This run uses the ASAP7 PDK with modified .lib files. The gates' delay, capacitance and power values were changed, so the results differ from those of the original ASAP7. The other PDK files (.lef, .gds, wire RC) are unchanged.

===== config.mk =====
export PLATFORM = asap7
export DESIGN_NAME = text_buffer_ctrl
export DESIGN_NICKNAME = d
export VERILOG_FILES = /design/src/rtl/text_buffer_ctrl.sv
export SDC_FILE = /design/constraint.sdc
export NUM_CORES = 1
export LEC_CHECK = 0
export BC_NLDM_LIB_FILES = /design/modified/asap7sc7p5t_AO_RVT_FF_nldm_211120.lib /design/modified/asap7sc7p5t_INVBUF_RVT_FF_nldm_220122.lib /design/modified/asap7sc7p5t_OA_RVT_FF_nldm_211120.lib /design/modified/asap7sc7p5t_SIMPLE_RVT_FF_nldm_211120.lib /design/modified/asap7sc7p5t_SEQ_RVT_FF_nldm_220123.lib
export CAP_MARGIN = 20
export CORE_UTILIZATION = 55
export CORNER = BC
export DETAILED_ROUTE_END_ITERATION = 10
export DONT_BUFFER_PORTS = 1
export PLACE_DENSITY = 0.71
export SLEW_MARGIN = 15
export SYNTH_ARGS = -nofsm -noshare
export SYNTH_HDL_FRONTEND = slang
export SYNTH_SLANG_ARGS = --single-unit

===== constraint.sdc =====
# times in ps, capacitances in fF
create_clock -name clk -period 340 [get_ports clk]
set_input_delay 51 -clock clk [delete_from_list [all_inputs] [get_ports clk]]
set_output_delay 51 -clock clk [all_outputs]
set_load 2 [all_outputs]

===== src/rtl/text_buffer_ctrl.sv =====
// text_buffer_ctrl: turns received UART bytes into character-RAM writes for the
// VGA text screen, tracking the cursor, clearing the screen and echoing bytes.
module text_buffer_ctrl #(
    parameter int COLS       = 80,
    parameter int ROWS       = 30,
    parameter int ADDR_W     = 12,
    parameter int FIFO_DEPTH = 4,
    parameter int ECHO_EN    = 1
) (
    input  logic              clk,
    input  logic              rst_n,
    input  logic [7:0]        rx_data,
    input  logic              rx_valid,
    input  logic              tx_busy,
    output logic              tx_start,
    output logic [7:0]        tx_data,
    output logic              wr_en,
    output logic [ADDR_W-1:0] wr_addr,
    output logic [7:0]        wr_data,
    output logic [6:0]        cur_col,
    output logic [4:0]        cur_row,
    output logic              busy,
    output logic              overflow
);
    localparam int PTR_W = $clog2(FIFO_DEPTH);
    localparam logic [6:0]        LAST_COL  = 7'(COLS - 1);
    localparam logic [4:0]        LAST_ROW  = 5'(ROWS - 1);
    localparam logic [ADDR_W-1:0] LAST_CELL = ADDR_W'(COLS * ROWS - 1);
    localparam logic [ADDR_W-1:0] COLS_A    = ADDR_W'(COLS);
    localparam logic [PTR_W:0]    DEPTH_C   = (PTR_W + 1)'(FIFO_DEPTH);

    typedef enum logic [1:0] {CLEAR, IDLE, PROC, ECHO} state_t;

    state_t            state, stateNext;
    logic [ADDR_W-1:0] clearAddr, clearAddrNext;
    logic              echoPending, echoPendingNext;
    logic [7:0]        fifoMem [FIFO_DEPTH];
    logic [PTR_W-1:0]  rdPtr, wrPtr;
    logic [PTR_W:0]    count;
    logic [7:0]        curByte;
    logic              pop, push;
    logic [ADDR_W-1:0] cellAddr;
    logic [6:0]        colNext;
    logic [4:0]        rowNext;
    logic              wrEnNext, txStartNext;
    logic [ADDR_W-1:0] wrAddrNext;
    logic [7:0]        wrDataNext, txDataNext;

    function automatic logic [4:0] nextRow(input logic [4:0] row);
        return (row == LAST_ROW) ? 5'd0 : row + 5'd1;
    endfunction

    // A full queue still accepts a byte when the same cycle pops one.
    assign pop      = (state == IDLE) && (count != '0);
    assign push     = rx_valid && ((count < DEPTH_C) || pop);
    assign cellAddr = ADDR_W'(cur_row) * COLS_A + ADDR_W'(cur_col);

    always_ff @(posedge clk or negedge rst_n) begin
        if (!rst_n) begin
            rdPtr    <= '0;
            wrPtr    <= '0;
            count    <= '0;
            overflow <= 1'b0;
        end else begin
            if (push) wrPtr <= wrPtr + 1'b1;
            if (pop)  rdPtr <= rdPtr + 1'b1;
            case ({push, pop})
                2'b10:   count <= count + 1'b1;
                2'b01:   count <= count - 1'b1;
                default: ;
            endcase
            if (rx_valid && !push) overflow <= 1'b1;
        end
    end

    always_ff @(posedge clk) begin
        if (push) fifoMem[wrPtr] <= rx_data;
        if (pop)  curByte <= fifoMem[rdPtr];
    end

    always_comb begin
        stateNext       = state;
        clearAddrNext   = clearAddr;
        echoPendingNext = echoPending;
        colNext         = cur_col;
        rowNext         = cur_row;
        wrEnNext        = 1'b0;
        wrAddrNext      = wr_addr;
        wrDataNext      = wr_data;
        txStartNext     = 1'b0;
        txDataNext      = tx_data;
        case (state)
            CLEAR: begin
                wrEnNext   = 1'b1;
                wrAddrNext = clearAddr;
                wrDataNext = 8'h20;
                if (clearAddr == LAST_CELL) begin
                    clearAddrNext   = '0;
                    stateNext       = echoPending ? ECHO : IDLE;
                    echoPendingNext = 1'b0;
                end else begin
                    clearAddrNext = clearAddr + 1'b1;
                end
            end
            IDLE: if (pop) stateNext = PROC;
            PROC: begin
                stateNext = (ECHO_EN != 0) ? ECHO : IDLE;
                if ((curByte >= 8'h20) && (curByte <= 8'h7E)) begin
                    wrEnNext   = 1'b1;
                    wrAddrNext = cellAddr;
                    wrDataNext = curByte;
                    if (cur_col == LAST_COL) begin
                        colNext = 7'd0;
                        rowNext = nextRow(cur_row);
                    end else begin
                        colNext = cur_col + 7'd1;
                    end
                end else begin
                    case (curByte)
                        8'h0D: colNext = 7'd0;
                        8'h0A: rowNext = nextRow(cur_row);
                        8'h08: if (cur_col != 7'd0) begin
                            colNext    = cur_col - 7'd1;
                            wrEnNext   = 1'b1;
                            wrAddrNext = cellAddr - 1'b1;
                            wrDataNext = 8'h20;
                        end
                        // Form feed defers its echo until the sweep has finished.
                        8'h0C: begin
                            colNext         = 7'd0;
                            rowNext         = 5'd0;
                            stateNext       = CLEAR;
                            echoPendingNext = (ECHO_EN != 0);
                        end
                        default: stateNext = IDLE;
                    endcase
                end
            end
            ECHO: if (!tx_busy) begin
                txStartNext = 1'b1;
                txDataNext  = curByte;
                stateNext   = IDLE;
            end
            default: stateNext = CLEAR;
        endcase
    end

    always_ff @(posedge clk or negedge rst_n) begin
        if (!rst_n) begin
            state       <= CLEAR;
            clearAddr   <= '0;
            echoPending <= 1'b0;
            cur_col     <= 7'd0;
            cur_row     <= 5'd0;
            wr_en       <= 1'b0;
            wr_addr     <= '0;
            wr_data     <= 8'd0;
            tx_start    <= 1'b0;
            tx_data     <= 8'd0;
            busy        <= 1'b1;
        end else begin
            state       <= stateNext;
            clearAddr   <= clearAddrNext;
            echoPending <= echoPendingNext;
            cur_col     <= colNext;
            cur_row     <= rowNext;
            wr_en       <= wrEnNext;
            wr_addr     <= wrAddrNext;
            wr_data     <= wrDataNext;
            tx_start    <= txStartNext;
            tx_data     <= txDataNext;
            busy        <= (stateNext == CLEAR);
        end
    end
endmodule


===== asap7_excerpts/config.mk =====
# Excerpt of asap7/config.mk
# The design's config.mk overrides what is set with ?=.
export DONT_USE_CELLS          = *x1p*_ASAP7* *xp*_ASAP7*
export DONT_USE_CELLS          += SDF* ICG*
export IO_PLACER_H             ?= M4
export IO_PLACER_V             ?= M5
export MIN_ROUTING_LAYER       ?= M2
export MIN_CLK_ROUTING_LAYER   ?= M4
export MAX_ROUTING_LAYER       ?= M7

===== asap7_excerpts/tech.lef =====
# Excerpt of asap7/lef/asap7_tech_1x_201209.lef
LAYER M1
  TYPE ROUTING ;
  DIRECTION VERTICAL ;
  PITCH 0.036 ;
  WIDTH 0.018 ;
END M1
LAYER M2
  TYPE ROUTING ;
  DIRECTION HORIZONTAL ;
  WIDTH 0.018 ;
  PITCH 0.045 0.036 ;
END M2
LAYER M3
  TYPE ROUTING ;
  DIRECTION VERTICAL ;
  PITCH 0.036 ;
  WIDTH 0.018 ;
END M3
LAYER M4
  TYPE ROUTING ;
  DIRECTION HORIZONTAL ;
  PITCH 0.048 ;
  WIDTH 0.024 ;
END M4
LAYER M5
  TYPE ROUTING ;
  DIRECTION VERTICAL ;
  PITCH 0.048 ;
  WIDTH 0.024 ;
END M5
LAYER M6
  TYPE ROUTING ;
  DIRECTION HORIZONTAL ;
  PITCH 0.064 ;
  WIDTH 0.032 ;
END M6
LAYER M7
  TYPE ROUTING ;
  DIRECTION VERTICAL ;
  PITCH 0.064 ;
  WIDTH 0.032 ;
  TYPE ROUTING ;
  DIRECTION VERTICAL ;
END M7
# Excerpt of asap7/lef/asap7sc7p5t_28_R_1x_220121a.lef
SITE asap7sc7p5t
  CLASS CORE ;
  SIZE 0.054 BY 0.270 ;
END asap7sc7p5t

===== asap7_excerpts/setRC.tcl =====
# Excerpt of asap7/setRC.tcl
# Resistance in kohm and capacitance in fF, per um of wire. Final timing uses extracted values instead.
set_layer_rc -layer M2 -resistance 4.62311E-02 -capacitance 1.84542E-01
set_layer_rc -layer M3 -resistance 3.63251E-02 -capacitance 1.53955E-01
set_layer_rc -layer M4 -resistance 2.03083E-02 -capacitance 1.89434E-01
set_layer_rc -layer M5 -resistance 1.93005E-02 -capacitance 1.71593E-01
set_layer_rc -layer M6 -resistance 1.18619E-02 -capacitance 1.76146E-01
set_layer_rc -layer M7 -resistance 1.25311E-02 -capacitance 1.47030E-01
set_wire_rc -signal -resistance 3.23151E-02 -capacitance 1.73323E-01
set_wire_rc -clock -resistance 5.13971E-02 -capacitance 1.44549E-01

===== asap7_excerpts/modified/cells.lib =====
/* Modified .lib (not the original ASAP7 values) */
/* Excerpt of the modified library that the flow read. It holds, for a selection of cell families,
   the type with the most instances after synthesis of the first run. It also covers part of the
   worst setup path after synthesis of the first run. Delay tables are given for some arcs of that
   path, cut to the rows and columns near its slews and loads. Where several tables fit an arc's
   edges, the slowest sets its delay; tables that set no delay on this path are left out. The other
   tables are samples, cut to their first index points. All files have the units and conditions of
   the first. Everything else is left out. */
/* /design/modified/asap7sc7p5t_AO_RVT_FF_nldm_211120.lib (modified) */
library (asap7sc7p5t_AO_RVT_FF_nldm_211120) {
  delay_model : table_lookup;
  capacitive_load_unit (1,ff);
  leakage_power_unit : "1pW";
  time_unit : "1ps";
  voltage_unit : "1V";
  nom_voltage : 0.77;
  lu_table_template (delay_template_7x7_x1) {
    variable_1 : input_net_transition;
    variable_2 : total_output_net_capacitance;
  }
  cell (AO21x1_ASAP7_75t_R) {
    area : 0.08748;
    leakage_power () {
      value : 91.8569;
    }
    pin (Y) {
      direction : output;
      function : "(A1 * A2) + (B)";
      max_capacitance : 46.08;
    }
    pin (A1) {
      direction : input;
      capacitance : 0.514607;
    }
    pin (A2) {
      direction : input;
      capacitance : 0.526364;
    }
    pin (B) {
      direction : input;
      capacitance : 0.526604;
    }
  }
  cell (AOI211x1_ASAP7_75t_R) {
    area : 0.17496;
    pin (Y) {
      direction : output;
      function : "(!A1 * !B * !C) + (!A2 * !B * !C)";
      max_capacitance : 46.08;
      timing () {
        related_pin : "C";
        timing_sense : negative_unate;
        timing_type : combinational;
        when : "(!A1 * A2 * !B)";
        cell_rise (delay_template_7x7_x1) {
          index_1 ("10, 20");
          index_2 ("0.72, 1.44, 2.88");
          values ( \
            "12.4212, 15.9928, 22.9498", \
            "15.492, 19.6029, 26.5499" \
          );
        }
      }
    }
    pin (A1) {
      direction : input;
      capacitance : 0.760089;
    }
    pin (A2) {
      direction : input;
      capacitance : 0.82751;
    }
    pin (B) {
      direction : input;
      capacitance : 0.809311;
    }
    pin (C) {
      direction : input;
      capacitance : 0.879534;
    }
  }
}
/* /design/modified/asap7sc7p5t_INVBUF_RVT_FF_nldm_220122.lib (modified) */
library (asap7sc7p5t_INVBUF_RVT_FF_nldm_211120) {
  lu_table_template (delay_template_7x7_x1) {
    variable_1 : input_net_transition;
    variable_2 : total_output_net_capacitance;
  }
  cell (BUFx2_ASAP7_75t_R) {
    area : 0.0729;
    leakage_power () {
      value : 153.082;
    }
    pin (Y) {
      direction : output;
      function : "A";
      max_capacitance : 92.16;
      timing () {
        related_pin : "A";
        timing_sense : positive_unate;
        timing_type : combinational;
        cell_rise (delay_template_7x7_x1) {
          index_1 ("10, 20, 40");
          index_2 ("2.88, 5.76, 11.52");
          values ( \
            "19.8515, 24.7347, 33.9675", \
            "23.0862, 27.9571, 37.1886", \
            "27.589, 32.4759, 41.7954" \
          );
        }
      }
    }
    pin (A) {
      direction : input;
      capacitance : 0.530879;
    }
  }
  cell (INVx1_ASAP7_75t_R) {
    area : 0.04374;
    leakage_power () {
      value : 65.5586;
    }
    pin (Y) {
      direction : output;
      function : "!A";
      max_capacitance : 46.08;
      timing () {
        related_pin : "A";
        timing_sense : negative_unate;
        timing_type : combinational;
        cell_rise (delay_template_7x7_x1) {
          index_1 ("20, 40");
          index_2 ("1.44, 2.88");
          values ( \
            "14.4433, 20.0929", \
            "19.2327, 26.8009" \
          );
        }
      }
    }
    pin (A) {
      direction : input;
      capacitance : 0.738413;
    }
  }
}
/* /design/modified/asap7sc7p5t_OA_RVT_FF_nldm_211120.lib (modified) */
library (asap7sc7p5t_OA_RVT_FF_nldm_211120) {
  lu_table_template (delay_template_7x7_x1) {
    variable_1 : input_net_transition;
    variable_2 : total_output_net_capacitance;
  }
  power_lut_template (power_template_7x7_x1) {
    variable_1 : input_transition_time;
    variable_2 : total_output_net_capacitance;
  }
  cell (OA21x2_ASAP7_75t_R) {
    area : 0.10206;
    leakage_power () {
      value : 192.981;
    }
    pin (Y) {
      direction : output;
      function : "(A1 * B) + (A2 * B)";
      max_capacitance : 92.16;
      timing () {
        related_pin : "A1";
        timing_sense : positive_unate;
        timing_type : combinational;
        cell_rise (delay_template_7x7_x1) {
          index_1 ("5, 10, 20");
          index_2 ("1.44, 2.88, 5.76");
          values ( \
            "17.2003, 19.9833, 24.7503", \
            "18.8075, 21.5912, 26.3545", \
            "21.8889, 24.6439, 29.3975" \
          );
        }
      }
      internal_power () {
        related_pin : "B";
        when : "(!A1 * A2)";
        rise_power (power_template_7x7_x1) {
          index_1 ("5, 10, 20");
          index_2 ("1.44, 2.88");
          values ( \
            "0.210045, 0.219765", \
            "0.204337, 0.213413", \
            "0.199737, 0.206231" \
          );
        }
      }
    }
    pin (A1) {
      direction : input;
      capacitance : 0.717294;
    }
    pin (A2) {
      direction : input;
      capacitance : 0.752248;
    }
    pin (B) {
      direction : input;
      capacitance : 0.738132;
    }
  }
}
/* /design/modified/asap7sc7p5t_SIMPLE_RVT_FF_nldm_211120.lib (modified) */
library (asap7sc7p5t_SIMPLE_RVT_FF_nldm_250407) {
  lu_table_template (delay_template_7x7) {
    variable_1 : input_net_transition;
    variable_2 : total_output_net_capacitance;
  }
  power_lut_template (power_template_7x7) {
    variable_1 : input_transition_time;
    variable_2 : total_output_net_capacitance;
  }
  cell (AND2x2_ASAP7_75t_R) {
    area : 0.08748;
    cell_leakage_power : 113.323;
    leakage_power () {
      value : 113.323;
    }
    pin (Y) {
      direction : output;
      function : "(A * B)";
      max_capacitance : 92.16;
      timing () {
        related_pin : "A";
        timing_sense : positive_unate;
        timing_type : combinational;
        cell_rise (delay_template_7x7) {
          index_1 ("5, 10, 20");
          index_2 ("1.44, 2.88");
          values ( \
            "13.3404, 15.6247", \
            "14.2309, 16.513", \
            "15.82, 18.1142" \
          );
        }
      }
    }
    pin (A) {
      direction : input;
      capacitance : 0.542906;
    }
    pin (B) {
      direction : input;
      capacitance : 0.553931;
    }
  }
  cell (FAx1_ASAP7_75t_R) {
    area : 0.20412;
    cell_leakage_power : 245.777;
    leakage_power () {
      value : 245.777;
    }
    pin (CON) {
      direction : output;
      function : "(!A * !B) + (!A * !CI) + (!B * !CI)";
      max_capacitance : 46.08;
      timing () {
        related_pin : "B";
        timing_sense : negative_unate;
        timing_type : combinational;
        when : "(!A * CI)";
        cell_rise (delay_template_7x7) {
          index_1 ("20, 40");
          index_2 ("0.72, 1.44, 2.88");
          values ( \
            "18.109, 21.7673, 28.902", \
            "23.0263, 27.3493, 34.7717" \
          );
        }
      }
    }
    pin (SN) {
      direction : output;
      function : "(A * B * !CI) + (A * !B * CI) + (!A * B * CI) + (!A * !B * !CI)";
      max_capacitance : 46.08;
    }
    pin (A) {
      direction : input;
      capacitance : 1.87982;
    }
    pin (B) {
      direction : input;
      capacitance : 2.06262;
    }
    pin (CI) {
      direction : input;
      capacitance : 1.51919;
    }
  }
  cell (NAND2x1_ASAP7_75t_R) {
    area : 0.08748;
    cell_leakage_power : 121.218;
    leakage_power () {
      value : 121.218;
    }
    pin (Y) {
      direction : output;
      function : "(!A) + (!B)";
      max_capacitance : 46.08;
      timing () {
        related_pin : "B";
        timing_sense : negative_unate;
        timing_type : combinational;
        cell_fall (delay_template_7x7) {
          index_1 ("20, 40");
          index_2 ("0.72, 1.44");
          values ( \
            "7.52647, 9.95867", \
            "9.01385, 12.2779" \
          );
        }
      }
      internal_power () {
        related_pin : "B";
        rise_power (power_template_7x7) {
          index_1 ("5, 10, 20");
          index_2 ("0.72, 1.44, 2.88");
          values ( \
            "0.238273, 0.260509, 0.280855", \
            "0.217319, 0.236611, 0.259051", \
            "0.209911, 0.221452, 0.236936" \
          );
        }
      }
    }
    pin (A) {
      direction : input;
      capacitance : 1.06819;
    }
    pin (B) {
      direction : input;
      capacitance : 1.06974;
    }
  }
  cell (NOR2x1_ASAP7_75t_R) {
    area : 0.08748;
    cell_leakage_power : 72.4792;
    leakage_power () {
      value : 72.4792;
    }
    pin (Y) {
      direction : output;
      function : "(!A * !B)";
      max_capacitance : 46.08;
      timing () {
        related_pin : "A";
        timing_sense : negative_unate;
        timing_type : combinational;
        cell_rise (delay_template_7x7) {
          index_1 ("5, 10");
          index_2 ("0.72, 1.44, 2.88");
          values ( \
            "8.10003, 10.3552, 14.766", \
            "9.55497, 11.8821, 16.315" \
          );
        }
      }
    }
    pin (A) {
      direction : input;
      capacitance : 0.99139;
    }
    pin (B) {
      direction : input;
      capacitance : 1.00481;
    }
  }
  cell (OR2x2_ASAP7_75t_R) {
    area : 0.08748;
    pin (Y) {
      direction : output;
      function : "(A) + (B)";
      max_capacitance : 92.16;
      timing () {
        related_pin : "A";
        timing_sense : positive_unate;
        timing_type : combinational;
        cell_rise (delay_template_7x7) {
          index_1 ("20, 40, 80, 160");
          index_2 ("1.44, 2.88, 5.76");
          values ( \
            "13.5258, 15.2172, 18.2043", \
            "16.5948, 18.3196, 21.3473", \
            "20.6911, 22.5078, 25.5712", \
            "26.0354, 28.011, 31.1967" \
          );
        }
      }
    }
    pin (A) {
      direction : input;
      capacitance : 0.48226;
    }
    pin (B) {
      direction : input;
      capacitance : 0.480515;
    }
  }
  cell (OR3x1_ASAP7_75t_R) {
    area : 0.08748;
    cell_leakage_power : 74.9909;
    leakage_power () {
      value : 74.9909;
    }
    pin (Y) {
      direction : output;
      function : "(A) + (B) + (C)";
      max_capacitance : 46.08;
    }
    pin (A) {
      direction : input;
      capacitance : 0.549104;
    }
    pin (B) {
      direction : input;
      capacitance : 0.515077;
    }
    pin (C) {
      direction : input;
      capacitance : 0.542865;
    }
  }
  cell (TIEHIx1_ASAP7_75t_R) {
    area : 0.04374;
    cell_leakage_power : 1.26268;
    leakage_power () {
      value : 1.26268;
    }
    pin (H) {
      direction : output;
      function : "1";
    }
  }
  cell (XNOR2x2_ASAP7_75t_R) {
    area : 0.16038;
    cell_leakage_power : 202.218;
    leakage_power () {
      value : 202.218;
    }
    pin (Y) {
      direction : output;
      function : "(A * B) + (!A * !B)";
      max_capacitance : 92.16;
      timing () {
        related_pin : "A";
        timing_sense : non_unate;
        timing_type : combinational;
        cell_rise (delay_template_7x7) {
          index_1 ("5, 10");
          index_2 ("1.44, 2.88");
          values ( \
            "19.9059, 22.0826", \
            "21.0151, 23.197" \
          );
        }
      }
    }
    pin (A) {
      direction : input;
      capacitance : 1.23375;
    }
    pin (B) {
      direction : input;
      capacitance : 1.15635;
    }
  }
}
/* /design/modified/asap7sc7p5t_SEQ_RVT_FF_nldm_220123.lib (modified) */
library (asap7sc7p5t_SEQ_RVT_FF_nldm_220123) {
  lu_table_template (delay_template_7x7) {
    variable_1 : input_net_transition;
    variable_2 : total_output_net_capacitance;
  }
  power_lut_template (passive_power_template_7x1) {
    variable_1 : input_transition_time;
  }
  cell (DFFASRHQNx1_ASAP7_75t_R) {
    area : 0.37908;
    leakage_power () {
      value : 257.406;
    }
    pin (QN) {
      direction : output;
      function : "IQN";
      max_capacitance : 46.08;
      timing () {
        related_pin : "CLK";
        timing_sense : non_unate;
        timing_type : rising_edge;
        cell_rise (delay_template_7x7) {
          index_1 ("5, 10, 20");
          index_2 ("0.72, 1.44, 2.88");
          values ( \
            "43.5938, 47.7614, 54.6404", \
            "45.3816, 49.5612, 56.4434", \
            "48.5768, 52.7569, 59.6385" \
          );
        }
      }
    }
    pin (CLK) {
      direction : input;
      capacitance : 0.538373;
      internal_power () {
        when : "(!D * !RESETN * !SETN * !QN)";
        rise_power (passive_power_template_7x1) {
          index_1 ("5, 10, 20");
          values ( \
            "0.48168, 0.47471, 0.46796" \
          );
        }
      }
    }
    pin (D) {
      direction : input;
      capacitance : 0.667069;
    }
    pin (RESETN) {
      direction : input;
      capacitance : 0.859113;
    }
    pin (SETN) {
      direction : input;
      capacitance : 1.24597;
    }
    ff (IQN,IQNN) {
      clear : "!SETN";
      clocked_on : "CLK";
      next_state : "!D";
      preset : "!RESETN";
    }
  }
}

Results with the modified .lib:
======== Use of the excerpt's cells after synthesis of the first run ========
cells by type
  library cell                   number  area of all instances (µm²)
  INVx1                          80      3.499
  NAND2x1                        69      6.036
  DFFASRHQNx1                    65      24.640
  OA21x2                         52      5.307
  BUFx2                          34      2.479
  AO21x1                         33      2.887
  AND2x2                         23      2.012
  OR3x1                          23      2.012
  NOR2x1                         19      1.662
  XNOR2x2                        16      2.566
  OR2x2                          9       0.787
  FAx1                           4       0.816
  AOI211x1                       2       0.350
  TIEHIx1                        1       0.044
  types not in the excerpt (23)  195     29.933
  total                          625     85.031

======== Worst setup path after synthesis of the first run, arc by arc ========
Ideal clock, no wire load.
start of the path
  kind .................................... reg-to-reg
  clock arrival at the launching flip-flop .. 0.0 ps
arc by arc
  library cell  pins       edges         input slew (ps)  fanout  output load (fF)  arc delay (ps)  output arrival (ps)
  DFFASRHQNx1   CLK -> QN  rise -> rise  0.0              1       0.53              40.7            40.7
  BUFx2         A -> Y     rise -> rise  14.3             8       5.57              25.8            66.5
  INVx1         A -> Y     rise -> fall  23.2             5       5.38              26.6            93.1
  FAx1          B -> CON   fall -> rise  37.6             1       0.74              22.5            115.6
  INVx1         A -> Y     rise -> fall  28.6             1       1.52              14.6            130.2
  FAx1          CI -> CON  fall -> rise  17.7             5       4.05              32.8            163.0
  OR2x2         A -> Y     rise -> rise  59.4             1       0.52              17.5            180.5
  AO21x1        B -> Y     rise -> rise  5.0              3       2.96              20.8            201.3
  NAND2x1       B -> Y     rise -> fall  25.6             1       1.03              9.1             210.4
  NAND2x1       A -> Y     fall -> rise  11.9             1       1.52              12.2            222.6
  FAx1          CI -> SN   rise -> fall  15.1             2       1.97              42.3            264.9
  INVx1         A -> Y     fall -> rise  35.2             2       1.56              18.7            283.6
  AOI21x1       A1 -> Y    rise -> fall  22.7             1       0.88              13.0            296.6
  AOI211x1      C -> Y     fall -> rise  15.6             1       0.67              13.8            310.5
at the end point
  arrival time ............................ 310.5 ps
  data required time ...................... 321.5 ps
  slack ................................... 11.0 ps

Results with the modified .lib:
==> results of run 1 <==
state kept, by name (all words and copies together) (netlist names), 2 cells and up:
signal and count:
cur_row 5, fifoMem 32, curByte 8, rdPtr 2
tx_data 8, cur_col 7, wr_data 7, clearAddr 12
count 3, wr_addr 12, state 2, wrPtr 2
synth_stat cells (all sizes together):
library cell	instances	share of area (%)
XNOR2	16	3.0
OR3	23	2.4
AOI211	2	0.41
OAI22	9	1.5
NAND3	3	0.57
AO21	34	3.5
AO221	8	1.4
OR2	9	0.93
AND4	8	0.98
DFFHQN	40	14
BUF	47	4.6
AND3	21	2.2
AOI21	18	2.5
AO211	1	0.27
XOR2	11	2.1
NAND2	69	7.1
OAI21	13	1.8
AND5	1	0.14
FA	4	0.96
OR4	10	1.2
INV	81	4.2
OA22	1	0.17
TIELO	1	0.051
DFFASRHQN	65	29
TIEHI	1	0.051
AO22	1	0.15
AO32	12	1.6
AND2	23	2.4
NOR2	19	2.0
OA211	22	3.0
OA21	52	6.2
metrics by stage:
stage	utilization, %	instances	setup slack, ps	instance area (sq um)	power, mW
3_3_place_gp	58.7	750	28.1	88.1	0.567
2_1_floorplan	-	689	11.0	87.8	0.566
4_1_cts	60.7	777	14.4	91.1	0.861
3_5_place_dp	58.7	750	21.0	88.1	0.567
6_report	60.8	780	15.9	91.4	0.857
5_1_grt	60.8	780	3.04	91.4	0.880
power breakdown:
part           internal [mW]  total, mW  switching, mW
logic                 0.0203     0.0446         0.0243
clock network          0.126      0.295          0.169
registers              0.511      0.517        0.00667
worst max path at each step:
| stage | from | to | slack [ps] | cells past startpoint |
|---|---|---|---|---|
| final | cur_row[1] | wr_addr[11] | 16 | 12 |
| after global routing | cur_row[1] | wr_addr[11] | 3 | 12 |
| after CTS | cur_row[1] | wr_addr[11] | 14 | 12 |
| after detailed placement | cur_row[1] | wr_addr[11] | 21 | 12 |
| after global placement | cur_row[1] | wr_addr[11] | 28 | 12 |
| after floorplan | cur_row[1] | wr_addr[11] | 11 | 13 |
cell families (layout without fill, tap and decap cells):
group	after synthesis	count (layout)
buffers and inverters	128	129
adder cells (fa/ha/maj)	4	4
flip-flops	105	105
AO/OA/AOI/OAI	173	173
other	2	66
XOR/XNOR	27	27
AND/OR/NAND/NOR	186	186
metal layers:
layer	vias up	GRT usage (%)
M7	-	0
M6	0	0
M5	0	2.38
M4	53	2.40
M3	279	19.6
M2	3083	19.0
M1	2129	-
final cells by class:
| cell class | count | area [sq um] | share of cell area (%) |
|---|---|---|---|
| multi-input combinational | 390 | 41.2 | 45.0 |
| sequential | 105 | 36.3 | 39.7 |
| inverter | 81 | 3.57 | 3.91 |
| tie | 66 | 2.89 | 3.16 |
| timing repair buffer | 32 | 2.73 | 2.98 |
| tap | 90 | 2.62 | 2.87 |
| clock buffer | 12 | 1.24 | 1.36 |
| clock inverter | 4 | 0.860 | 0.941 |
critical path, cell delays in order (launching register included):
cell and delay, ps:
DFFASRHQNx1_ASAP7_75t_R 62, BUFx3_ASAP7_75t_R 23, XNOR2x2_ASAP7_75t_R 26, OR2x2_ASAP7_75t_R 12, INVx1_ASAP7_75t_R 11, FAx1_ASAP7_75t_R 17, XNOR2x2_ASAP7_75t_R 23, XNOR2x2_ASAP7_75t_R 27
NAND2x1_ASAP7_75t_R 11, FAx1_ASAP7_75t_R 44, INVx1_ASAP7_75t_R 22, AOI21x1_ASAP7_75t_R 14, AOI211x1_ASAP7_75t_R 15
timing repair:
item,4_1_cts,5_1_grt
hold buffers,11,1
setup buffers,0,2
endpoints found under the hold margin,98,1
endpoints found under the setup margin,0,1
==> flow_results.org, run 1 <==
** Routing
- Detailed-route DRC error count :: 0
- Number of antenna-violating nets in the routed design :: 0
- Summing over every cut layer, the via total after detailed routing is 5544.
- Routed len/inst :: between 1.5 and 2 um
- M2 wire length :: 532 um
- Top metal layer carrying routed signals :: M5
- Detail-routed via count per cell :: 7.11
- M3 WL post-DR :: 801 um
- The first routing iteration left 160 violations.
- DRT Wirelength :: 1.48 mm
- The pre-antenna-repair detailed-routing pass consisted of 4 iterations.
- Wire length on M4 :: 107 um

** STA
- Unrepaired setup endpoints after global routing :: false
- On the final layout, the worst clock skew is 4.64 ps.
- Max Freq :: 3090 MHz
- The count of final hold-check violations came to 0.
- Final cycle utilization of the critical path :: 95.3%
- Final Critical Period :: 324 ps
- The max-slew violation count came to 0.
- Setup violations remaining at the end of the flow were counted as 0.
- Accumulated negative setup slack :: 0 ps
- For the pin with the worst max-slew slack, the measured transition is between 100 and 150 ps.
- Worst max-slew margin expressed relative to the limit :: about three fifths
- Hold_ws :: 2.54 ps

** Global route
- Maximum number of pins on one net before global-route repair :: 66
- The via count of the first global-routing pass came to 5098.
- Overflow left after global routing :: 0
- The first global-routing pass estimated about 2.4 mm of wire.
- Global routing consumed, over all layers together, 8.94% of the routing resources.

** Synth
- The cell count after synthesis came out at 625.
- The synthesized design contains between 100 and 150 register bits.
- Fraction of the mapped netlist area in adder cells :: 0.960%
- The number of different library cells used by synthesis comes to 37.
- Average footprint of a synthesized cell :: about 0.14 sq um
- After synthesis, the largest family of logic cells by area is compound AO/OA/AOI/OAI gates.
- Summing the areas of all compound-gate instances in the mapped netlist gives 22.6% of the synthesized area.
- In this run the cell area of the synthesized design comes to 85.0 sq um.
- Of the total synthesized cell area, the portion taken by AND, OR, NAND and NOR gates is 19.8%.
- Number of warnings reported in the yosys synthesis log :: 1
- Of the total synthesized cell area, the portion taken by XOR and XNOR cells is 5.09%.
- After synthesis, flip-flops and latches occupy between 40% and 50% of the total area.

** Worst setup path
- Data on the critical path is required at its endpoint by 385 ps.
- Endpoint of the most critical register-to-register path :: wr_addr[11]
- Worst Setup End Kind :: register
- The worst setup path is of the register to register kind.
- Of all nets on the critical path, the largest fanout is 4.
- The worst register-to-register path has a setup slack of 16 ps.
- The worst setup path is launched from a register.
- In this run the critical register-to-register path is launched from cur_row[1].
- For the worst setup path, the data arrival time is 369 ps.
- FF-to-FF path depth :: 12

** CTS
- TritonCTS built the clock tree.
- No sink is reached through more buffers than the 2 on the longest clock path.
- Sinks on the clock net :: 105
- H-tree Lvls :: 3
- CTS clk-pin slew, worst paths :: 29 ps
- Clock root buffer :: BUFx4_ASAP7_75t_R
- TritonCTS created 9 clock buffers.
- Clock latency on the worst-skew pair, taken at its later pin, is between 60 and 70 ps.

** Outcome
- Status :: complete, no violations

** Layout
- Fraction of layout instances using a drive strength above 1 :: 27.0%
- Top library cells by usage in the layout, fill and taps aside :: INVx1_ASAP7_75t_R, NAND2x1_ASAP7_75t_R, DFFASRHQNx1_ASAP7_75t_R, TIEHIx1_ASAP7_75t_R, OA21x2_ASAP7_75t_R
- The final layout contains 701 nets.
- Counting the fill cells in the layout gives 794.
- Leaving out fill and tap cells, the most frequent cell in the layout is INVx1_ASAP7_75t_R.
- Area growth syn-to-layout :: 7.46%
- Ant diodes :: 0

** Floorplan
- I/O pin total :: 56
- After floorplanning, the core was divided into 45 placement rows.
- The core region is approximately 150 sq um.
- Once the floorplan was initialized, standard cells occupied 56.6% of the core.
- Die height :: 14.4 um
- The die covers 208 sq um.
- The die is 14.4 um wide.

** Placement
- Routability-driven placement finished with a final weighted congestion of 0.567.
- Placed wire-length estimate :: 1.11 mm
- Number of port buffers :: 0

** Power
- Pleak :: 76.0 nW
- Maximum ir drop on the vdd rail :: 0.00268 V
- Ratio of total power to cell area :: approximately 9400 mW/mm^2

** Flow run
- Maximum capacitance violations :: 0

** Min path
- The tightest min-delay check is of the input port to async pin type.
No activity file was read; power rests on OpenSTA's default activity.
==> run 2: changes to the inputs <==
CTS_BUF_LIST = BUFx4_ASAP7_75t_R BUFx8_ASAP7_75t_R BUFx16f_ASAP7_75t_R   (was unset)
Results with the modified .lib:
==> run 2 against run 1 <==
  * Hold slack got worse by 2.3 ps
  * Sequential share of layout area hardly changed
  * Clock power increased by 3%
  * Maximum frequency fell by 0.27%
  * Design area about the same
  * Largest cell class unchanged
  * Largest power group unchanged
  * Highest routed layer unchanged
  * Clock-buffer cell count did not move
  * Clock skew increased by 0.17 ps
==> flow_results.org, run 2 (same netlist as run 1, synthesis figures left out) <==
** Layout
- Leading registers by flop count: fifoMem (32), clearAddr (12), wr_addr (12) (unchanged).
- Non-filler cells in the finished layout :: 780 (unchanged)
- Ant diodes :: 0 (unchanged)
- Top library cells by usage in the layout, fill and taps aside: INVx1_ASAP7_75t_R, NAND2x1_ASAP7_75t_R, DFFASRHQNx1_ASAP7_75t_R, TIEHIx1_ASAP7_75t_R, OA21x2_ASAP7_75t_R (unchanged).
- Fraction of layout instances using a drive strength above 1 :: 27.0% (unchanged)
- Most common cell after layout, fill and taps aside :: INVx1_ASAP7_75t_R (unchanged)
- Number of flip-flops in the largest register :: 32 (unchanged)
- Reg with most FFs :: fifoMem (unchanged)
- Number of filler instances in the final layout :: 793 (was 794)
- The number of nets in the layout was 701 (unchanged).
- The area of the multi-input gates was 41.2 sq um (unchanged).
- The growth of design area from synthesis to finish came to 7.53% (was 7.46%).
- The area of all sequential standard cells came to 36.3 sq um (unchanged).

** CTS
- The number of H-tree branching levels came to 3 (unchanged).
- CTS tree :: done (unchanged)
- Sinks on the clock net :: 105 (unchanged)
- Number of buffers on the longest clock path :: 2 (unchanged)
- The clock-pin slew reported for the worst setup and hold paths after clock tree synthesis came to 29 ps (about the same).
- The clock buffer count from CTS was 9 (unchanged).
- Clock root buffer :: BUFx4_ASAP7_75t_R (unchanged)
- Later-pin clock latency in the skew report :: 61 ps (about the same)

** Routing
- The overall via count from detail_route is 5567 (was 5544).
- The routed wire length on M3 was 802 um (was 801 um).
- The number of iterations in the first detailed-routing pass came to 4 (unchanged).
- The remaining antenna violation count came to 0 (unchanged).
- The per-cell via count in the routed design is 7.14 (was 7.11).
- Routed len/inst :: 1.91 um (was 1.90 um)
- The starting DRC count in detailed routing came to 153 (was 160).
- The M2 layer wirelength in the final routing came to 529 um (was 532 um).
- Wire length on M4 :: 112 um (was 107 um)
- The final wirelength came to 1.49 mm (was 1.48 mm).
- Detailed-route DRC error count :: 0 (unchanged)

** STA
- Final Slew Violations :: 0 (unchanged)
- Unrepaired setup endpoints after global routing :: false (unchanged)
- The post-route clock skew is 4.81 ps (was 4.64 ps).
- Finish-stage setup viols :: 0 (unchanged)
- The setup TNS is 0 ps (unchanged).
- The achievable frequency is 3080 MHz (was 3090 MHz).
- Final cycle utilization of the critical path :: 95.6% (was 95.3%)
- Worst max-slew margin expressed relative to the limit :: 55.8% (was 61.3%)
- Final Critical Period :: 325 ps (was 324 ps)
- The count of final hold-check violations came to 0 (unchanged).
- The slew at the pin with the worst max-slew slack came to 142 ps (was 124 ps).

** Global route
- The global routing M2 resource utilization was 19.0% (about the same).
- The global router's overall resource usage was 8.95% (was 8.94%).
- The residual overflow from global routing came to 0 (unchanged).
- First-pass GRT wire length :: 2.44 mm (about the same)
- The M3 routing resource usage after global routing is 19.6% (unchanged).
- GRT Max-Usage Layer :: M3 (unchanged)
- The global routing usage on M4 was 2.45% (was 2.40%).
- The maximum number of pins on one net before global-route repair was 66 (unchanged).
- The via count of the first global-routing pass came to 5099 (was 5098).

** Flow run
- Maximum capacitance violations :: 0 (unchanged)

** Worst setup path
- Worst EP required :: 385 ps (about the same)
- R2R Path Start :: cur_row[1] (unchanged)
- The startpoint type of the worst setup path is a register (unchanged).
- Crit path arrival time :: 370 ps (was 369 ps)
- The type of the worst setup path is register to register (unchanged).
- The element type at the critical path end is a register (unchanged).
- Max Fanout on Critical Path :: 4 (unchanged)
- FF-to-FF path depth :: 12 (unchanged)
- The worst setup slack for register-to-register paths was 15 ps (was 16 ps).
- The worst flop-to-flop path endpoint is wr_addr[11] (unchanged).

** Power
- Int Pwr :: 0.665 mW (was 0.657 mW)
- Flop pwr share :: 59.8% (was 60.3%)
- Proportion of power drawn by combinational gates :: 5.2% (about the same)
- The switching component of the power was 0.200 mW (about the same).
- The clock power share is 35.1% (was 34.4%).
- Ratio of total power to cell area :: 9470 mW/mm^2 (was 9380 mW/mm^2)
- The largest voltage drop on the vdd net is 0.00267 V (was 0.00268 V).
- The leakage power total was 76.1 nW (was 76.0 nW).
- The share of total power consumed by net switching came to 23.2% (was 23.4%).

** Min path
- Hold crit path type :: input port to async pin (unchanged)

** Placement
- The count of port buffers added during placement is 0 (unchanged).
- The final HPWL from detailed placement is 1.11 mm (unchanged).
- The number of placed instances, taps included came to 750 (unchanged).
- The weighted congestion at the end of routability-driven global placement came to 0.567 (unchanged).

** Floorplan
- Placeable Area :: 150 sq um (unchanged)
- The die footprint is 208 sq um (unchanged).
- Die height :: 14.4 um (unchanged)
- Row cnt :: 45 (unchanged)
- I/O pin total :: 56 (unchanged)
- Die X-Extent :: 14.4 um (unchanged)
- Initial core utilization :: 56.6% (unchanged)

** Outcome
- Status: complete, no violations (unchanged).
-- run 2: cell type report --
class / count / area share (%)
inverter: 81 / 3.91
multi-input combinational: 390 / 45.0
sequential: 105 / 39.7
clock inverter: 4 / 0.941
clock buffer: 12 / 1.42
timing repair buffer: 32 / 2.98
tap: 90 / 2.87
tie: 66 / 3.16
-- run 2: worst max-delay path by stage --
| stage | startpoint | to | slack (ps) | cells after the start |
|---|---|---|---|---|
| 3_3_place_gp | cur_row[1] | wr_addr[11] | 28 | 12 |
| 5_1_grt | cur_row[1] | wr_addr[11] | 2 | 12 |
| 4_1_cts | cur_row[1] | wr_addr[11] | 14 | 12 |
| 6_report | cur_row[1] | wr_addr[11] | 15 | 12 |
| 2_1_floorplan | cur_row[1] | wr_addr[11] | 11 | 13 |
| 3_5_place_dp | cur_row[1] | wr_addr[11] | 21 | 12 |
-- run 2: per-stage QoR --
| step | instance area [sq um] | utilization (%) | power (mW) | setup WS (ps) | hold WS, ps |
|---|---|---|---|---|---|
| after global routing | 91.4 | 60.9 | 0.889 | 2.09 | 3.67 |
| after global placement | 88.1 | 58.7 | 0.567 | 28.1 | 36.8 |
| after detailed placement | 88.1 | 58.7 | 0.567 | 21.0 | 37.9 |
| after floorplan | 87.8 | - | 0.566 | 11.0 | 20.6 |
| after CTS | 91.2 | 60.7 | 0.870 | 14.4 | 0.532 |
| final | 91.4 | 60.9 | 0.866 | 15.0 | 0.235 |
-- run 2: power groups by stage --
stage,Sequential [mW],Combinational [mW],Clock [mW]
finish,0.517,0.0447,0.304
global route,0.518,0.0473,0.323
CTS,0.517,0.0441,0.308
detailed placement,0.535,0.0319,0
global placement,0.535,0.0317,0
floorplan,0.535,0.0312,0
-- run 2: layer usage --
| metal | part of all wire (%) | vias up |
|---|---|---|
| M4 | 7.5 | 50 |
| M5 | 2.8 | 0 |
| M6 | 0 | 0 |
| M2 | 36 | 3110 |
| M1 | - | 2129 |
| M7 | 0 | - |
| M3 | 54 | 278 |
-- run 2: worst max-delay path, stage by stage (launching register included) --
cell	delay, ps
DFFASRHQNx1_ASAP7_75t_R	62
BUFx3_ASAP7_75t_R	23
XNOR2x2_ASAP7_75t_R	26
OR2x2_ASAP7_75t_R	12
INVx1_ASAP7_75t_R	11
FAx1_ASAP7_75t_R	17
XNOR2x2_ASAP7_75t_R	24
XNOR2x2_ASAP7_75t_R	27
NAND2x1_ASAP7_75t_R	11
FAx1_ASAP7_75t_R	44
INVx1_ASAP7_75t_R	22
AOI21x1_ASAP7_75t_R	14
AOI211x1_ASAP7_75t_R	15
-- run 2: what timing repair did --
action / 4_1_cts / 5_1_grt
endpoints found under the hold margin: 98 / 1
setup buffers: 0 / 2
setup endpoints to repair: 0 / 1
hold buffers: 11 / 1
==> run 3: changes to the inputs <==
GPL_ROUTABILITY_DRIVEN = 0   (was unset)
GPL_TIMING_DRIVEN = 0   (was unset)
Results with the modified .lib:
==> run 3 against run 2 <==
  * Combinational power is essentially flat
  * Final cell count grew 4.0%
  * Global-route usage grew 0.29 points
  * Worst setup slack lost 5.9 ps
  * Critical path depth grew 1
  * Design area grew 2.5%
  * Clock-buffer cell count shrank 2
  * Clock power shrank 4%
  * Via count is essentially flat
  * Largest cell class unchanged
  * Highest routed layer unchanged
==> flow_results.org, run 3 (same netlist as run 1, synthesis figures left out) <==
** Outcome
- Status :: complete, no violations (unchanged)

** Layout
- The fraction of final layout cells with drive strength greater than 1 is 30.4% (was 27.0%).
- The post-layout instance area came to 93.7 sq um (was 91.4 sq um).
- Ant diodes :: 0 (unchanged)
- Final net count :: 732 (was 701)
- Most common cell after layout, fill and taps aside :: INVx1_ASAP7_75t_R (unchanged)
- The growth of design area from synthesis to finish was 10.3% (was 7.53%).
- Reg with most FFs :: fifoMem (unchanged)
- Final standard cell utilization of the core :: 62.4% (was 60.9%)
- Number of flip-flops in the largest register :: 32 (unchanged)
- Top library cells by usage in the layout, fill and taps aside: INVx1_ASAP7_75t_R, NAND2x1_ASAP7_75t_R, DFFASRHQNx1_ASAP7_75t_R, TIEHIx1_ASAP7_75t_R, OA21x2_ASAP7_75t_R (unchanged).
- Non-filler cells in the finished layout :: 811 (was 780)
- Leading registers by flop count: fifoMem (32), clearAddr (12), wr_addr (12) (unchanged).

** STA
- Final Critical Period :: 331 ps (was 325 ps)
- The tightest slew margin relative to the limit was 62.7% (was 55.8%).
- The setup TNS came to 0 ps (unchanged).
- Final hold violation count :: 0 (unchanged)
- The number of setup violations in the final report came to 0 (unchanged).
- Max Freq :: 3020 MHz (was 3080 MHz)
- The post-route clock skew was 4.48 ps (was 4.81 ps).
- The max-slew violation count is 0 (unchanged).
- The post-route clock period utilization is 97.3% (was 95.6%).
- The slew at the pin with the worst max-slew slack is 119 ps (was 142 ps).
- Hold_ws :: 4.11 ps (was 0.235 ps)
- Min setup slack post-route :: 9.13 ps (was 15.0 ps)

** Worst setup path
- The critical-path maximum fanout was 10 (was 4).
- FF-to-FF path depth :: 13 (was 12)
- The type of the worst setup path was register to register (unchanged).
- Slowest stage delay, CP :: 58 ps (was 62 ps)
- The number of buffer and inverter instances along the worst setup path came to 3 (unchanged).
- Crit path arrival time :: 376 ps (was 370 ps)
- The data required time of the worst path is 386 ps (was 385 ps).
- Slowest CP cell :: DFFASRHQNx1_ASAP7_75t_R (unchanged)
- The worst setup slack for register-to-register paths was 9 ps (was 15 ps).
- R2R Path Start :: cur_row[0] (was cur_row[1])
- The cell type with the highest occurrence count on the critical path is FAx1_ASAP7_75t_R (was XNOR2x2_ASAP7_75t_R).
- Top Family by Delay on Critical Path :: adder cells (was XOR/XNOR gates)
- The worst flop-to-flop path endpoint is wr_addr[10] (was wr_addr[11]).
- Nature of the critical path startpoint :: register (unchanged)
- Worst-path cell chain: BUFx6f -> NOR2x1 -> FAx1 -> INVx1 -> FAx1 -> OR2x2 -> AO21x1 -> NAND2x1 -> NAND2x1 -> FAx1 -> BUFx3 -> XNOR2x2 -> AOI21x1 (was BUFx3 -> XNOR2x2 -> OR2x2 -> INVx1 -> FAx1 -> XNOR2x2 -> XNOR2x2 -> NAND2x1 -> FAx1 -> INVx1 -> AOI21x1 -> AOI211x1).
- The element type at the critical path end is a register (unchanged).

** Global route
- Maximum number of pins on one net before global-route repair :: 66 (unchanged)
- The residual overflow from global routing came to 0 (unchanged).
- The global router's overall resource usage was 9.24% (was 8.95%).
- The wire length of the first global-routing pass is 2.50 mm (was 2.44 mm).
- The via count of the first global-routing pass came to 5199 (was 5099).

** Routing
- Number of antenna-violating nets in the routed design :: 0 (unchanged)
- The number of iterations in the first detailed-routing pass is 4 (unchanged).
- Detailed-route DRC error count :: 0 (unchanged)
- The routed length on M4 was 111 um (was 112 um).
- Number of DRC violations after detailed-routing iteration 0 :: 205 (was 153)
- DRT Wirelength :: 1.53 mm (was 1.49 mm)
- M3 WL post-DR :: 844 um (was 802 um)
- The mean routed wirelength per cell came to 1.89 um (was 1.91 um).
- The overall via count from detail_route came to 5570 (was 5567).
- M2 wire length :: 528 um (was 529 um)
- The per-cell via count in the routed design came to 6.87 (was 7.14).

** CTS
- The clock buffer count from CTS came to 9 (unchanged).
- Later-pin clock latency in the skew report :: 61 ps (about the same)
- CTS clk-pin slew, worst paths :: 29 ps (about the same)
- Number of buffers on the longest clock path :: 2 (unchanged)
- The number of H-tree branching levels came to 3 (unchanged).
- The clock tree from TritonCTS is done (unchanged).
- The number of sinks handled by clock tree synthesis was 105 (unchanged).
- Clock root buffer :: BUFx4_ASAP7_75t_R (unchanged)

** Placement
- Number of port buffers :: 0 (unchanged)
- Placed wire-length estimate :: 1.17 mm (was 1.11 mm)
- Placed inst area :: 90.5 sq um (was 88.1 sq um)
- # placed instances :: 779 (was 750)
- Pre-CTS setup slack :: -22.9 ps (was 21.0 ps)

** Floorplan
- Die X-Extent :: 14.4 um (unchanged)
- The I/O pin count came to 56 (unchanged).
- Die area :: 208 sq um (unchanged)
- Initial core utilization :: 56.6% (unchanged)
- The total number of placement rows is 45 (unchanged).
- The die boundary height is 14.4 um (unchanged).
- The total core area came to 150 sq um (unchanged).

** Power
- The leakage power total is 82.5 nW (was 76.1 nW).
- The power density normalized to cell area is 9110 mW/mm^2 (was 9470 mW/mm^2).
- The largest voltage drop on the vdd net was 0.00294 V (was 0.00267 V).
- Overall Power :: 0.854 mW (was 0.866 mW)

** Min path
- The worst min-delay path category is input port to async pin (unchanged).

** Flow run
- The max-cap check violation count is 0 (unchanged).
## run 3: area by class of cell
class | count | area, sq um
tie cells | 66 | 2.89
inverters | 81 | 3.62
well taps | 90 | 2.62
clock buffers | 10 | 1.09
flip-flops and latches | 105 | 36.3
clock inverters | 6 | 0.729
fillers | 820 | 56.5
repair buffers | 16 | 1.33
multi-input cells | 390 | 41.2
plain buffers | 47 | 4.01
## run 3: timing repair
item | CTS | global route
endpoints found under the hold margin | 99 | 0
hold buffers | 12 | 0
setup buffers | 3 | 1
setup endpoints to repair | 2 | 2
pin swaps | 2 | 1
## run 3: worst max-delay path by stage
stage | start | to | cells past startpoint
3_5_place_dp | cur_row[1] | wr_addr[11] | 13
2_1_floorplan | cur_row[1] | wr_addr[11] | 13
6_report | cur_row[0] | wr_addr[10] | 13
5_1_grt | cur_row[0] | wr_addr[10] | 13
4_1_cts | cur_row[1] | wr_addr[10] | 13
3_3_place_gp | cur_row[1] | wr_addr[11] | 13
## run 3: routing by layer
layer	share of wire (%)	vias to the layer above	global-route usage, %
M1	-	2191	-
M2	34	3066	19.2
M4	7.2	53	2.07
M6	0	0	0
M7	0	-	0
M3	55	260	20.8
M5	3.3	0	2.65
## run 3: power breakdown
group | switching (mW) | internal (mW)
logic | 0.0243 | 0.0206
registers | 0.00679 | 0.511
clock network | 0.173 | 0.118
